## src/rtl/fp_pkg.sv

```systemverilog
`default_nettype none
// ============================================================================
//  Package    : fp_pkg
//  Description: Shared FP32 width and default sizing for the FP adder stream
//               controller and its result FIFO.
//  Revision   : 1.0 - initial release
// ============================================================================
package fp_pkg;

  // Width of an IEEE-754 single-precision word
  localparam int c_fp_width = 32;

  // Default result FIFO depth (power of two, at least adder latency + 1)
  localparam int c_default_depth = 4;

  // Default adder latency, in clock edges from operand capture to valid result
  localparam int c_default_lat = 2;

  typedef logic [c_fp_width-1:0] fp32_t;

endpackage : fp_pkg
`default_nettype wire

```

## src/rtl/fp_result_fifo.sv

```systemverilog
`default_nettype none
// ============================================================================
//  Module     : fp_result_fifo
//  Description: DEPTH x 32 first-word-fall-through FIFO holding adder results.
//               pop_data shows the oldest entry whenever count is non-zero
//               and reads as zero when empty.
//  Revision   : 1.0 - initial release
// ============================================================================
module fp_result_fifo
  import fp_pkg::*;
#(
  parameter int DEPTH = c_default_depth
) (
  input  logic                      clk,
  input  logic                      reset,
  input  logic                      push,
  input  logic [c_fp_width-1:0]     push_data,
  input  logic                      pop,
  output logic [c_fp_width-1:0]     pop_data,
  output logic [$clog2(DEPTH):0]    count
);

  localparam int c_ptr_w = $clog2(DEPTH);
  localparam int c_cnt_w = c_ptr_w + 1;

  logic [c_fp_width-1:0] r_mem [DEPTH];
  logic [c_ptr_w-1:0]    r_wr_ptr;
  logic [c_ptr_w-1:0]    r_rd_ptr;
  logic [c_cnt_w-1:0]    r_count;

  logic                  w_empty;
  logic                  w_full;
  logic                  w_do_push;
  logic                  w_do_pop;

  assign w_empty = (r_count == '0);
  assign w_full  = (r_count == c_cnt_w'(DEPTH));

  // A pop on an empty FIFO is ignored; a push into a full FIFO is only taken
  // when the same edge also frees a slot.
  assign w_do_pop  = pop && !w_empty;
  assign w_do_push = push && (!w_full || w_do_pop);

  assign pop_data = w_empty ? '0 : r_mem[r_rd_ptr];
  assign count    = r_count;

  // Storage array: written on push, no reset needed since reads are gated by count
  always_ff @(posedge clk) begin
    if (w_do_push) begin
      r_mem[r_wr_ptr] <= push_data;
    end
  end

  // Pointers and occupancy; pointers wrap naturally because DEPTH is a power of two
  always_ff @(posedge clk or negedge reset) begin
    if (!reset) begin
      r_wr_ptr <= '0;
      r_rd_ptr <= '0;
      r_count  <= '0;
    end else begin
      if (w_do_push) begin
        r_wr_ptr <= r_wr_ptr + c_ptr_w'(1);
      end
      if (w_do_pop) begin
        r_rd_ptr <= r_rd_ptr + c_ptr_w'(1);
      end
      case ({w_do_push, w_do_pop})
        2'b10:   r_count <= r_count + c_cnt_w'(1);
        2'b01:   r_count <= r_count - c_cnt_w'(1);
        default: r_count <= r_count;
      endcase
    end
  end

endmodule : fp_result_fifo
`default_nettype wire

```

## src/rtl/fpadd_stream_ctrl.sv

```systemverilog
`default_nettype none
// ============================================================================
//  Module     : fpadd_stream_ctrl
//  Description: Stream controller around an external pipelined FP32 adder.
//               Operands go straight to the adder; a valid shift register
//               tracks in-flight ops and pushes the adder output into a
//               result FIFO. Credit-based in_ready guarantees every in-flight
//               op has a FIFO slot reserved, so the FIFO cannot overflow.
//  Revision   : 1.0 - initial release
// ============================================================================
module fpadd_stream_ctrl
  import fp_pkg::*;
#(
  parameter int DEPTH = c_default_depth,
  parameter int LAT   = c_default_lat
) (
  input  logic                      clk,
  input  logic                      reset,
  input  logic                      in_valid,
  output logic                      in_ready,
  input  logic [c_fp_width-1:0]     in_a,
  input  logic [c_fp_width-1:0]     in_b,
  output logic [c_fp_width-1:0]     add_a,
  output logic [c_fp_width-1:0]     add_b,
  input  logic [c_fp_width-1:0]     add_out,
  output logic                      out_valid,
  input  logic                      out_ready,
  output logic [c_fp_width-1:0]     out_data,
  output logic [$clog2(DEPTH):0]    count
);

  localparam int c_cnt_w = $clog2(DEPTH) + 1;
  localparam int c_occ_w = $clog2(DEPTH + LAT + 1) + 1;

  logic [LAT-1:0]     r_inflight;
  logic [c_occ_w-1:0] w_inflight_cnt;
  logic [c_occ_w-1:0] w_occupancy;
  logic               w_accept;
  logic               w_push;
  logic               w_pop;
  logic [c_cnt_w-1:0] w_count;

  // The adder registers its own operands, so they are forwarded untouched
  assign add_a = in_a;
  assign add_b = in_b;

  // Count ops already in the adder pipeline; each one owns a future FIFO slot
  always_comb begin
    w_inflight_cnt = '0;
    for (int i = 0; i < LAT; i++) begin
      w_inflight_cnt = w_inflight_cnt + c_occ_w'(r_inflight[i]);
    end
  end

  assign w_occupancy = c_occ_w'(w_count) + w_inflight_cnt;

  // Ready depends only on registered state (and reset), never on out_ready/in_valid
  assign in_ready = reset && (w_occupancy < c_occ_w'(DEPTH));
  assign w_accept = in_valid && in_ready;

  // The oldest tracked op has its sum on add_out this cycle
  assign w_push    = r_inflight[LAT-1];
  assign out_valid = (w_count != '0);
  assign w_pop     = out_valid && out_ready;
  assign count     = w_count;

  generate
    if (LAT == 1) begin : g_lat_one
      // Single-stage tracker: the op accepted last edge is pushed this edge
      always_ff @(posedge clk or negedge reset) begin
        if (!reset) begin
          r_inflight <= '0;
        end else begin
          r_inflight <= w_accept;
        end
      end
    end else begin : g_lat_multi
      // Shift accepted-op markers along the adder's pipeline depth
      always_ff @(posedge clk or negedge reset) begin
        if (!reset) begin
          r_inflight <= '0;
        end else begin
          r_inflight <= {r_inflight[LAT-2:0], w_accept};
        end
      end
    end
  endgenerate

  fp_result_fifo #(
    .DEPTH (DEPTH)
  ) u_fifo (
    .clk       (clk),
    .reset     (reset),
    .push      (w_push),
    .push_data (add_out),
    .pop       (w_pop),
    .pop_data  (out_data),
    .count     (w_count)
  );

endmodule : fpadd_stream_ctrl
`default_nettype wire

```

## config.mk

```make
export PLATFORM = asap7
export DESIGN_NAME = fpadd_stream_ctrl
export DESIGN_NICKNAME = d
export VERILOG_FILES = /design/src/rtl/fp_pkg.sv /design/src/rtl/fp_result_fifo.sv /design/src/rtl/fpadd_stream_ctrl.sv
export SDC_FILE = /design/constraint.sdc
export NUM_CORES = 1
export LEC_CHECK = 0
export ABC_AREA = 0
export BUFFER_PORTS_ARGS = -buffer_cell BUFx3_ASAP7_75t_R
export CORE_MARGIN = 2
export CORE_UTILIZATION = 55
export CORNER = TC
export CTS_CLUSTER_SIZE = 25
export DETAILED_ROUTE_END_ITERATION = 8
export PLACE_DENSITY = 0.81
export SYNTH_ARGS = -nofsm -noshare
export SYNTH_HDL_FRONTEND = slang
export SYNTH_SLANG_ARGS = --single-unit
```

## constraint.sdc

```tcl
# times in ps, capacitances in fF
create_clock -name clk -period 290 [get_ports clk]
set_clock_uncertainty 15 [all_clocks]
set_input_delay 58 -clock clk [delete_from_list [all_inputs] [get_ports clk]]
set_output_delay 58 -clock clk [all_outputs]
set_load 0.5 [all_outputs]
```

[Yosys cells after proc, flatten, opt, wreduce, memory -nomap -nowiden]
Memories as Yosys holds them, arrays and structs flattened.
Index checks and enable logic that the tools add are counted.
W data, S select, Z words.
Storage, ports and cells
  output and inout port bits: 101
  bits in registers: 9
  input port bits: 100
  memories: 1
  word-level logic and storage cells: 30
  RAM bits: 128
Cells by class
  eq/ne operators: 3
  muxes and demuxes: 4
  reductions and logical operators: 11
  order comparisons: 1
  $add $sub $neg: 6
Memory list
  u_fifo.r_mem: depth 4, width 32, rd ports 1, clocked after Yosys merged registers in 0, write ports 1, RTL line fp_result_fifo.sv:26  | logic [c_fp_width-1:0] r_mem [DEPTH];
Operators with widths (count)
  $mux W32: 1
  $pmux W3 S2: 1
  $logic_and A1 B1 Y1: 5
  $add A2 B1 Y2 const B: 2
  $add A3 B2 Y4: 1
  $lt A4 B3 Y1 const B: 1
  $add A3 B1 Y3 const B: 1
  $eq A3 B3 Y1 const B: 1
  $logic_not A3 Y1: 1
  $reduce_bool A3 Y1: 1
  $sub A3 B1 Y3 const B: 1
  $add A1 B1 Y2: 1
  $eq A2 B1 Y1 const B: 1
  $eq A2 B2 Y1 const B: 1
  $logic_not A1 Y1: 2
  $mux W1: 2
  $reduce_bool A2 Y1: 1
  $logic_or A1 B1 Y1: 1

[Depth between registers and ports, before layout]
Gate-level depths: netlist of the first run.
  word-level depth: 7
  mapped depth: 7
  mapped depth without buffers: 4

[Cells and area by module]
A second synthesis of the first run with hierarchy kept.
Second synthesis, totals
  cells, all modules: 795
  area total of the unflattened synthesis: 98.444 um^2
Modules (own cells, without submodules)
  fp_result_fifo: times used 1, area an instance 92.116 um^2, cells each 717
  fpadd_stream_ctrl: times used 1, area an instance 6.328 um^2, cells each 78

[Worst setup path before layout of the first run]
OpenSTA, ideal clock, no wires.
  path kind: reg2out
  start: register u_fifo.r_rd_ptr[0]
  end: output out_data[19]
  slack: 15.8 ps
  stages on the path, launching flop included: 6
  buffers on the path: 2
  arrival: 201.2 ps
  cell sequence: DFFASRHQNx1 BUFx2 BUFx2 NAND2x1 OA211x2 OA21x2
On the way
  longest elaborated chain between the ends: 2
Ends and longest elaborated chain
  start, declared: RTL line fp_result_fifo.sv:28  | logic [c_ptr_w-1:0] r_rd_ptr;
  start signal, assigned: RTL line fp_result_fifo.sv:65  | r_rd_ptr <= r_rd_ptr + c_ptr_w'(1);
  $mem_v2 Z4 W32
  $mux W32: RTL line fp_result_fifo.sv:44  | assign pop_data = w_empty ? '0 : r_mem[r_rd_ptr];
  end, declared: RTL line fpadd_stream_ctrl.sv:28  | output logic [c_fp_width-1:0] out_data,
No other way between the ends.

[Worst setup path in the final report of the first run]
  start: register u_fifo.r_rd_ptr[0]
  end: output out_data[12]
Same word-level chain as after synthesis.

==> impl_results.md, run 1 <==
* Status: finished with violations
* Failing checks: negative setup slack
* Max-cap violations at 0
* Tightest Hold Check Type: in2reg
* Drt total wl at 2.20 mm
* Htree depth at 4
* Crit-path cells: BUFx6f, BUFx24, NAND2x1, OA211x2, OA21x2, BUFx3
* Top FF cell, synth: DFFHQNx1
* Max VDD drop at 7.72 mV
* Number of port buffers at 72
* Synthesized instance count at 789
* Fin util at 68.4%
* Worst r2r path cells at 8
* Slew Limit Headroom at 77.6%
* Pin count of the biggest net entering global routing at 51
* Register area share after synthesis at 40.2%
* Fill count at 781
* CP Launch Type: flop
* Synth Area per Inst at 0.129 sq um
* Mapped cell area at 101 sq um
* Die Span X at 17.6 um
* Clk Latency, worst-skew pair at 85 ps
* # rows at 49
* Req. time, crit path at 217 ps
* Worst setup margin at -101 ps
* I/O pins at 201
* Worst-margin pin slew at 71.6 ps
* Routability Congestion at 0.533
* CP arrival at 318 ps
* Crit-path max FO at 25
* Crit-path max cell delay at 63 ps
* Iter 0 DRT Violations at 150
* RSZ-0062 raised after global routing: yes
* Hpwl dp at 1.19 mm
* FMAX at 2.56 GHz
* Clk sinks at 137
* CP endpoint kind: output pin
* Global-route wire length before repair at 3.18 mm
* Drt via density at 6.96
* DRC viols at 0
* CTS tree: built
* Tmin final at 391 ps
* Core Box Area at 179 sq um
* Period utilisation layout at 135%
* Vias at 7117
* Power, Total at 0.00383 W
* DR WL/cell at 2.15 um
* CTS buffer count at 17
* WHS at 9.98 ps
* Yosys cell types at 28
* Setup violations, final at 79
* Max clock buf depth at 2
* P_leak at 113 nW
* GRT overflow at 0
* Pwr/cell area at 31400 mW/mm^2
* Fin. max-slew vios at 0
* Die area at 309 sq um
* Area Overhead vs Synth at 20.4%
* Flops & latches, synth at 137
* Layout cell share with drive strength beyond 1 at 54.1%
* Number of inserted diodes at 0
* Fin. Hold Viols at 0
* Async S/R FF share, synth at 6.57%
* Synth warnings at 1
* Vias in the first global route at 6618
* Post-route ant nets at 0
* Root Driver: BUFx4
* Nets at 1011
* Drt pass-1 iters at 3
* Hold path cells at 4
* Critical path class: reg2out
* Die height at 17.6 um
* Worst-path clk slew at 16 ps
* Initial core utilization at 56.8%
* All-layer global routing usage at 7.98%
* CP max stage cell: DFFASRHQNx1
[layout by cell type, fill, tap and decap left out, types with 3 or more instances in the layout]
cell / netlist / routed
BUFx16f: 0 / 3
INVx3: 0 / 4
AO21x1: 11 / 10
BUFx3: 5 / 87
BUFx12f: 14 / 13
OR3x1: 3 / 3
NAND2x2: 0 / 14
TIEHIx1: 1 / 9
NOR2x1: 71 / 69
NAND2x1: 133 / 119
BUFx6f: 10 / 23
DFFASRHQNx1: 9 / 9
AO21x2: 56 / 57
DFFHQNx1: 128 / 128
INVx5: 0 / 7
BUFx10: 0 / 19
AND3x1: 3 / 3
BUFx24: 0 / 5
INVx1: 71 / 68
BUFx2: 89 / 88
OA21x2: 97 / 97
OA211x2: 68 / 68
[power breakdown]
part,internal [W],switching (W),total [W]
clock,0.000425,0.000245,0.000671
combinational,0.00113,0.000708,0.00184
sequential,0.00108,0.000238,0.00132
total,0.00264,0.00119,0.00383
[layout make-up]
cell class | count | area [sq um] | share of cell area, %
well taps | 98 | 2.86 | 2.34
clock buffers | 24 | 5.60 | 4.59
flip-flops and latches | 137 | 40.7 | 33.4
clock inverters | 8 | 0.758 | 0.621
tie cells | 9 | 0.394 | 0.322
repair buffers | 217 | 22.6 | 18.5
inverters | 71 | 3.22 | 2.64
multi-input cells | 458 | 46.0 | 37.7
[routing by layer]
metal  share of wire, %  GRT usage, %  vias to the layer above  wire (um)
M7                    0             0                        -          0
M5                  3.0          1.75                       40         65
M3                   50          16.8                      446       1100
M2                   36          16.5                     3757        783
M1                    -             -                     2739          -
M4                   11          3.39                      135        235
M6                 0.59         0.582                        0         13
[logic make-up after synthesis]
group | Yosys count | share of synthesized area (%)
buffers and inverters | 193 | 15.4
AOI/OAI and AO/OA | 238 | 25.0
xor gates and xnor gates | 4 | 0.632
adders and majority gates | 1 | 0.129
and+or+nand+nor | 215 | 18.6
DFF | 137 | 40.2
other | 1 | 0.0431
[critical path: cells and delay by family (launching register included)]
kind	cells	cell delay, ps
buffers and inverters	3	72
AOI/OAI and AO/OA	2	64
DFF	1	63
and+or+nand+nor	1	14
[Yosys cell counts (2+ instances only)]
| master | instances | area share, % |
|---|---|---|
| BUFx3 | 5 | 0.43 |
| NAND2x1 | 133 | 11 |
| AND3x1 | 3 | 0.26 |
| XNOR2x2 | 2 | 0.32 |
| AO221x1 | 2 | 0.29 |
| AO21x1 | 11 | 0.95 |
| AOI21x1 | 2 | 0.23 |
| AO21x2 | 56 | 5.6 |
| OA21x2 | 97 | 9.8 |
| XOR2x2 | 2 | 0.32 |
| DFFHQNx1 | 128 | 37 |
| OA211x2 | 68 | 7.8 |
| AND2x2 | 2 | 0.17 |
| OR3x1 | 3 | 0.26 |
| BUFx12f | 14 | 3.6 |
| BUFx2 | 89 | 6.4 |
| INVx1 | 71 | 3.1 |
| DFFASRHQNx1 | 9 | 3.4 |
| BUFx6f | 10 | 1.4 |
| NOR2x1 | 71 | 6.1 |
| BUFx4f | 4 | 0.46 |
[sequential cells by signal, indices dropped and copies added, names as in the netlist]
register and cells:
u_fifo.r_mem 128, u_fifo.count 3, r_inflight 2, u_fifo.r_rd_ptr 2, u_fifo.r_wr_ptr 2
[repair_timing]
item                                    CTS  global route
hold endpoints to repair                139            55
endpoints found under the setup margin   37           163
resized for setup                        38            44
setup buffers                            14             9
cloned                                    6            10
hold buffers                             72            14
pin swaps                                 4             5
[path summary, 6_finish.rpt]
path / endpoint / startpoint / slack, ps
setup / recovery: out_data[12] / u_fifo.r_rd_ptr[0] / -101
hold / removal: r_inflight[0] / in_valid / 10
setup reg to reg: u_fifo.r_mem[2][16] / u_fifo.count[2] / -14
hold reg to reg: r_inflight[1] / r_inflight[0] / 41
max in group asynchronous: u_fifo.count[1] / reset / 220
min in group asynchronous: r_inflight[0] / reset / 18
[through the flow]
stage / cells / TNS (ps) / setup slack, ps / area, sq um
after floorplan: 797 / 0 / 15.8 / 102
after global routing: 1022 / -3872 / -109 / 122
final: 1022 / -3293 / -101 / 122
after CTS: 992 / -3014 / -85.2 / 117
after global placement: 869 / 0 / 2.61 / 102
after detailed placement: 869 / -1.33 / -1.33 / 102
No activity file was read; power rests on OpenSTA's default activity.
==> run 2, diff against run 1 <==
Settings changed: CORE_UTILIZATION 55 to 54, PLACE_DENSITY 0.81 to 0.8, SYNTH_HIERARCHICAL set to 1, SYNTH_MINIMUM_KEEP_SIZE set to 0.
==> impl_results.md, run 2 <==
* Most numerous cell in the Yosys netlist: DFFHQNx1
* Core Box Area at 178 sq um (-0.40%)
* RSZ-0062 raised after global routing: yes
* Clk sinks at 137 (unchanged)
* FF-to-FF End: u_fifo/r_mem[3][10]
* CP Launch Type: flop
* Tightest Hold Check Type: in2reg
* Clk pwr share at 17.6% (about the same)
* Req. time, crit path at 217 ps (about the same)
* Die Span X at 17.5 um (-0.46%)
* Commonest non-fill, non-tap cell in the layout: DFFHQNx1
* Global-route wire length before repair at 3.76 mm (+18%)
* Layout cell share with drive strength beyond 1 at 56.1% (+2.0 points)
* Pwr/cell area at 29500 mW/mm^2 (-6.0%)
* Most frequent cells after synthesis: DFFHQNx1 (128), BUFx2 (100), NAND2x1 (100), INVx1 (76), AO21x1 (69)
* Tmin final at 380 ps (-11.2 ps)
* Vias at 7632 (+7.2%)
* GRT overflow at 0 (unchanged)
* CP endpoint kind: output pin
* P_leak at 131 nW (+16%)
* Worst Setup EP: out_data[7]
* Reg area at 40.7 sq um (unchanged)
* Switching share of power at 32.2% (+1.0 points)
* Flops & latches, synth at 137 (unchanged)
* Commonest non-fill, non-tap cells in the layout: DFFHQNx1 (128), BUFx3 (89), NAND2x1 (87)
* Net Sw Power at 0.00123 W (+3.3%)
* Drt via density at 7.25 (+4.1%)
* Fin. max-slew vios at 0 (unchanged)
* I/O pins at 201 (unchanged)
* Slew Limit Headroom at 69.4% (-8.2 points)
* Die height at 17.5 um (-0.46%)
* DRC viols at 0 (unchanged)
* Routability Congestion at 0.555 (+4.2%)
* Vias in the first global route at 7066 (+6.8%)
* Yosys cell types at 27 (-3.6%)
* All-layer global routing usage at 9.70% (+1.7 points)
* Fill count at 672 (-14%)
* Max-cap violations at 0 (unchanged)
* Crit-path max FO at 43 (+72%)
* Pin count of the biggest net entering global routing at 44 (-14%)
* Largest register FFs at 128 (unchanged)
* Initial core utilization at 55.3% (-1.5 points)
* Clk Latency, worst-skew pair at 84 ps (about the same)
* Worst r2r path cells at 11 (+3)
* Drt pass-1 iters at 4 (+1)
* Synthesized instance count at 795 (+0.76%)
* Register area share after synthesis at 41.4% (+1.2 points)
* CTS buffer count at 17 (unchanged)
* CP arrival at 307 ps (-11 ps)
* Synth Area per Inst at 0.124 sq um (-3.7%)
* Fin. Hold Viols at 0 (unchanged)
* Nets at 1042 (+3.1%)
* Number of inserted diodes at 0 (unchanged)
* Worst-margin pin slew at 98.0 ps (+26.4 ps)
* Drt total wl at 2.61 mm (+19%)
* Area Overhead vs Synth at 32.0%
* Reg2Reg Launch Point: u_fifo/count[0]
* Die area at 306 sq um (-0.91%)
* Period utilisation layout at 131% (-3.9 points)
* Seq pwr share at 34.7% (+0.3 points)
* Worst-path clk slew at 16 ps (about the same)
* Htree depth at 4 (unchanged)
* Status: finished with violations
* Worst setup margin at -90.0 ps (+11.2 ps)
* Crit-path max cell delay at 62 ps (about the same)
* CTS tree: built
* Mapped cell area at 98.4 sq um (-3.0%)
* Synth area leader: DFFHQNx1
* Crit-path cells: BUFx6f, BUFx16f, NAND2x1, OA211x2, OA21x2, BUFx3
* Setup violations, final at 168 (+110%)
* Top cells by area, synth: DFFHQNx1 (38%), NAND2x1 (8.9%), OA211x2 (7.9%)
* Async S/R FF share, synth at 6.57% (unchanged)
* Failing checks: negative setup slack
* Multi-input gate area at 48.8 sq um (+6.1%)
* Layout Cells excl Fill at 1053 (+3.0%)
* Setup crit start: u_fifo/r_rd_ptr[0]
* Cell-internal power at 0.00260 W (-1.5%)
* Post-synth top area share at 37.9% (+1.1 points)
* Reg with most FFs: u_fifo/r_mem
* # rows at 49 (unchanged)
* Setup TNS at -9065 ps (-5772 ps)
* Post-route ant nets at 0 (unchanged)
* Reg-to-reg slack, setup at -59 ps (-45 ps)
* Placed Cells at 885 (+1.8%)
* Number of port buffers at 72 (unchanged)
* Hpwl dp at 1.42 mm (+20%)
* Top FF cell, synth: DFFHQNx1
* Logic pwr share at 47.7% (-0.4 points)
* Synth warnings at 33 (+32)
* FMAX at 2.63 GHz (+3.0%)
* Iter 0 DRT Violations at 141 (-6.0%)
* DR WL/cell at 2.48 um (+15%)
* Max VDD drop at 9.41 mV (+22%)
* Root Driver: BUFx4
* Critical path class: reg2out
* Max clock buf depth at 2 (unchanged)
* CP max stage cell: DFFASRHQNx1
-- run 2: critical path: cells and delay by family, from the launching register on --
kind / cells / cell delay [ps]
AOI/OAI and AO/OA: 2 / 50
buffers and inverters: 3 / 71
DFF: 1 / 62
and+or+nand+nor: 1 / 24
-- run 2: power groups by stage --
stage                     sequential, W  combinational [W]  clock [W]
after global routing            0.00134            0.00189   0.000690
after global placement          0.00132            0.00150          0
after detailed placement        0.00133            0.00153          0
after CTS                       0.00131            0.00175   0.000669
final                           0.00133            0.00183   0.000672
after floorplan                 0.00131            0.00129          0
-- run 2: what timing repair did --
item / in CTS / in global routing
setup buffers: 22 / 15
endpoints found under the hold margin: 137 / 39
cloned: 25 / 1
setup endpoints to repair: 161 / 168
pin swaps: 8 / 22
hold buffers: 63 / 19
resized for setup: 106 / 44
-- run 2: worst min-delay path by stage --
| stage | startpoint | endpoint | slack (ps) | cells past startpoint |
|---|---|---|---|---|
| floorplan | reset | r_inflight[0] | 22 | 0 |
| global placement | r_inflight[0] | r_inflight[1] | 36 | 1 |
| detailed placement | r_inflight[0] | r_inflight[1] | 40 | 1 |
| CTS | add_out[6] | u_fifo/r_mem[3][6] | 0.06 | 3 |
| global route | add_out[31] | u_fifo/r_mem[2][31] | 1 | 3 |
| finish | add_out[31] | u_fifo/r_mem[2][31] | 5 | 3 |
-- run 2: layout make-up --
type / count / share of cell area [%]
clock inverters: 4 / 0.269
multi-input cells: 457 / 37.6
repair buffers: 243 / 21.0
well taps: 98 / 2.20
tie cells: 9 / 0.303
inverters: 77 / 2.67
flip-flops and latches: 137 / 31.4
clock buffers: 28 / 4.62
-- run 2: kinds of logic (layout without fill, tap and decap cells) --
group / after synthesis / in the layout / share of synthesized area [%]
other cells: 2 / 9 / 0.0889
xor+xnor: 5 / 5 / 0.815
buf+inv: 199 / 352 / 13.8
fa+ha+maj: 1 / 1 / 0.133
compound gates: 237 / 237 / 24.7
simple gates: 214 / 214 / 19.1
flops: 137 / 137 / 41.4
-- run 2: stage by stage --
stage | area, sq um | hold WS [ps] | setup WS, ps | util [%] | total power (W)
floorplan | 104 | 21.8 | -54.4 | - | 0.00260
global placement | 106 | 36.4 | -11.4 | 59.3 | 0.00282
detailed placement | 106 | 39.8 | -15.0 | 59.3 | 0.00286
CTS | 127 | 0.0572 | -75.4 | 71.1 | 0.00373
global route | 130 | 1.24 | -96.6 | 73.0 | 0.00392
finish | 130 | 4.77 | -90.0 | 73.0 | 0.00383
-- run 2: routing by layer --
metal / wire length [um] / vias to the layer above / GRT usage [%] / part of all wire (%)
M1: - / 2830 / - / -
M2: 866 / 4081 / 19.3 / 33
M3: 1300 / 547 / 20.4 / 50
M4: 305 / 170 / 4.26 / 12
M5: 132 / 4 / 3.23 / 5.1
M6: 0 / 0 / 0.0406 / 0
M7: 0 / - / 0 / 0
==> run 3, diff against run 2 <==
Settings changed: PLACE_DENSITY 0.8 to 0.82.
==> impl_results.md, run 3 (synthesized netlist as in run 2, its figures left out) <==
* Net Sw Power at 0.00123 W (about the same)
* Power, Total at 0.00377 W (-1.5%)
* I/O pins at 201 (unchanged)
* Drt pass-1 iters at 4 (unchanged)
* Vias in the first global route at 7179 (+1.6%)
* Layout Cells excl Fill at 1065 (+1.1%)
* CTS tree: built
* Period utilisation layout at 129% (-1.9 points)
* Logic pwr share at 48.9% (+1.2 points)
* Worst Setup EP: out_data[3]
* CP Launch Type: flop
* GRT overflow at 0 (unchanged)
* Req. time, crit path at 217 ps (about the same)
* Critical path class: reg2out
* Switching share of power at 32.6% (+0.45 points)
* Reg-to-reg slack, setup at -59 ps (about the same)
* FMAX at 2.67 GHz (+1.5%)
* Reg with most FFs: u_fifo/r_mem
* Routability Congestion at 0.549 (-1.0%)
* Worst-path clk slew at 16 ps (about the same)
* Fin. max-slew vios at 0 (unchanged)
* Htree depth at 4 (unchanged)
* Drt total wl at 2.60 mm (-0.12%)
* Reg2Reg Launch Point: u_fifo/count[0]
* CP endpoint kind: output pin
* RSZ-0062 raised after global routing: yes
* Worst r2r path cells at 11 (unchanged)
* Status: finished with violations
* Commonest non-fill, non-tap cell in the layout: DFFHQNx1
* Max VDD drop at 8.18 mV (-13%)
* # rows at 49 (unchanged)
* CTS buffer count at 17 (unchanged)
* Setup crit start: u_fifo/r_rd_ptr[0]
* Hpwl dp at 1.37 mm (-3.8%)
* Number of port buffers at 72 (unchanged)
* Setup violations, final at 167 (-0.60%)
* P_leak at 130 nW (-0.87%)
* Crit-path max FO at 10 (-77%)
* FF-to-FF End: u_fifo/r_mem[1][21]
* Setup TNS at -8839 ps (+226 ps)
* Failing checks: negative setup slack
* Die height at 17.5 um (unchanged)
* Post-route ant nets at 0 (unchanged)
* Layout cell share with drive strength beyond 1 at 55.5% (-0.59 points)
* Number of inserted diodes at 0 (unchanged)
* Multi-input gate area at 48.1 sq um (-1.4%)
* Nets at 1054 (+1.2%)
* Die area at 306 sq um (unchanged)
* Worst-margin pin slew at 62.2 ps (-35.7 ps)
* Clk sinks at 137 (unchanged)
* Initial core utilization at 55.3% (unchanged)
* Largest register FFs at 128 (unchanged)
* DR WL/cell at 2.45 um (-1.2%)
* Pin count of the biggest net entering global routing at 34 (-23%)
* Tmin final at 374 ps (-5.54 ps)
* Pwr/cell area at 29100 mW/mm^2 (-1.2%)
* Cell-internal power at 0.00254 W (-2.1%)
* Tightest Hold Check Type: in2async
* WHS at 4.93 ps (+0.162 ps)
* DRC viols at 0 (unchanged)
* Clk Latency, worst-skew pair at 85 ps (about the same)
* All-layer global routing usage at 9.97% (+0.27 points)
* Max clock buf depth at 2 (unchanged)
* Placed Cells at 883 (-0.23%)
* Core Box Area at 178 sq um (unchanged)
* Commonest non-fill, non-tap cells in the layout: DFFHQNx1 (128), NAND2x1 (98), BUFx2 (95)
* Vias at 7787 (+2.0%)
* Iter 0 DRT Violations at 170 (+21%)
* Max-cap violations at 0 (unchanged)
* Seq pwr share at 34.9% (+0.2 points)
* Drt via density at 7.31 (+0.88%)
* Global-route wire length before repair at 3.85 mm (+2.3%)
* Fin. Hold Viols at 0 (unchanged)
* Root Driver: BUFx4
* Die Span X at 17.5 um (unchanged)
* Area Overhead vs Synth at 31.6%
* Reg area at 40.7 sq um (unchanged)
* Slew Limit Headroom at 80.6% (+11 points)
* Clk pwr share at 16.1% (-1.5 points)
* CP arrival at 301 ps (-6 ps)
* Fill count at 732 (+8.9%)
* Worst setup margin at -84.5 ps (+5.54 ps)
run 3: how the worst min path moves through the flow:
stage	startpoint	end	slack, ps	cells after the start
floorplan	reset	r_inflight[0]	22	0
global placement	r_inflight[0]	r_inflight[1]	36	1
detailed placement	r_inflight[0]	r_inflight[1]	37	1
CTS	add_out[21]	u_fifo/r_mem[0][21]	0.05	3
global route	reset	u_fifo/count[2]	1	4
finish	reset	u_fifo/count[1]	5	4
run 3: routing by layer:
layer  track usage, %  wire [um]  vias up
M4               3.82        341      168
M3               19.8       1260      665
M1                  -          -     2854
M6              0.183          2        0
M2               21.1        875     4082
M7                  0          0        -
M5               3.93        125       18
run 3: power groups by stage:
stage          registers, W  logic [W]  clock network (W)
5_1_grt             0.00133    0.00191           0.000627
3_5_place_dp        0.00133    0.00152                  0
4_1_cts             0.00131    0.00178           0.000607
3_3_place_gp        0.00132    0.00150                  0
2_1_floorplan       0.00131    0.00129                  0
6_report            0.00132    0.00185           0.000608
run 3: repair_timing:
action                     in CTS  in global routing
resized for setup             127                 27
setup buffers                  22                  9
pin swaps                      18                 28
hold buffers                   81                 11
cloned                         31                  3
setup endpoints to repair     160                170
hold endpoints to repair      138                 22
run 3: cell type report:
class / count / area share [%]
Multi-Input combinational cell: 457 / 37.1
Sequential cell: 137 / 31.4
Timing Repair Buffer: 255 / 21.9
Clock buffer: 26 / 3.97
Inverter: 77 / 2.67
Tap cell: 98 / 2.21
Clock inverter: 6 / 0.416
Tie cell: 9 / 0.304
run 3: worst max-delay path, cell delays in order (launching register included):
cell,delay (ps)
DFFASRHQNx1,59
BUFx6f,32
BUFx6f,30
NAND2x1,13
OA211x2,38
OA21x2,25
BUFx3,17
run 3: per-stage QoR:
stage | utilization [%] | area [sq um] | setup WS [ps]
after floorplan | - | 104 | -54.4
after global placement | 59.0 | 105 | -16.7
after detailed placement | 59.0 | 105 | -21.6
after CTS | 71.6 | 127 | -77.5
after global routing | 72.8 | 130 | -92.3
final | 72.8 | 130 | -84.5
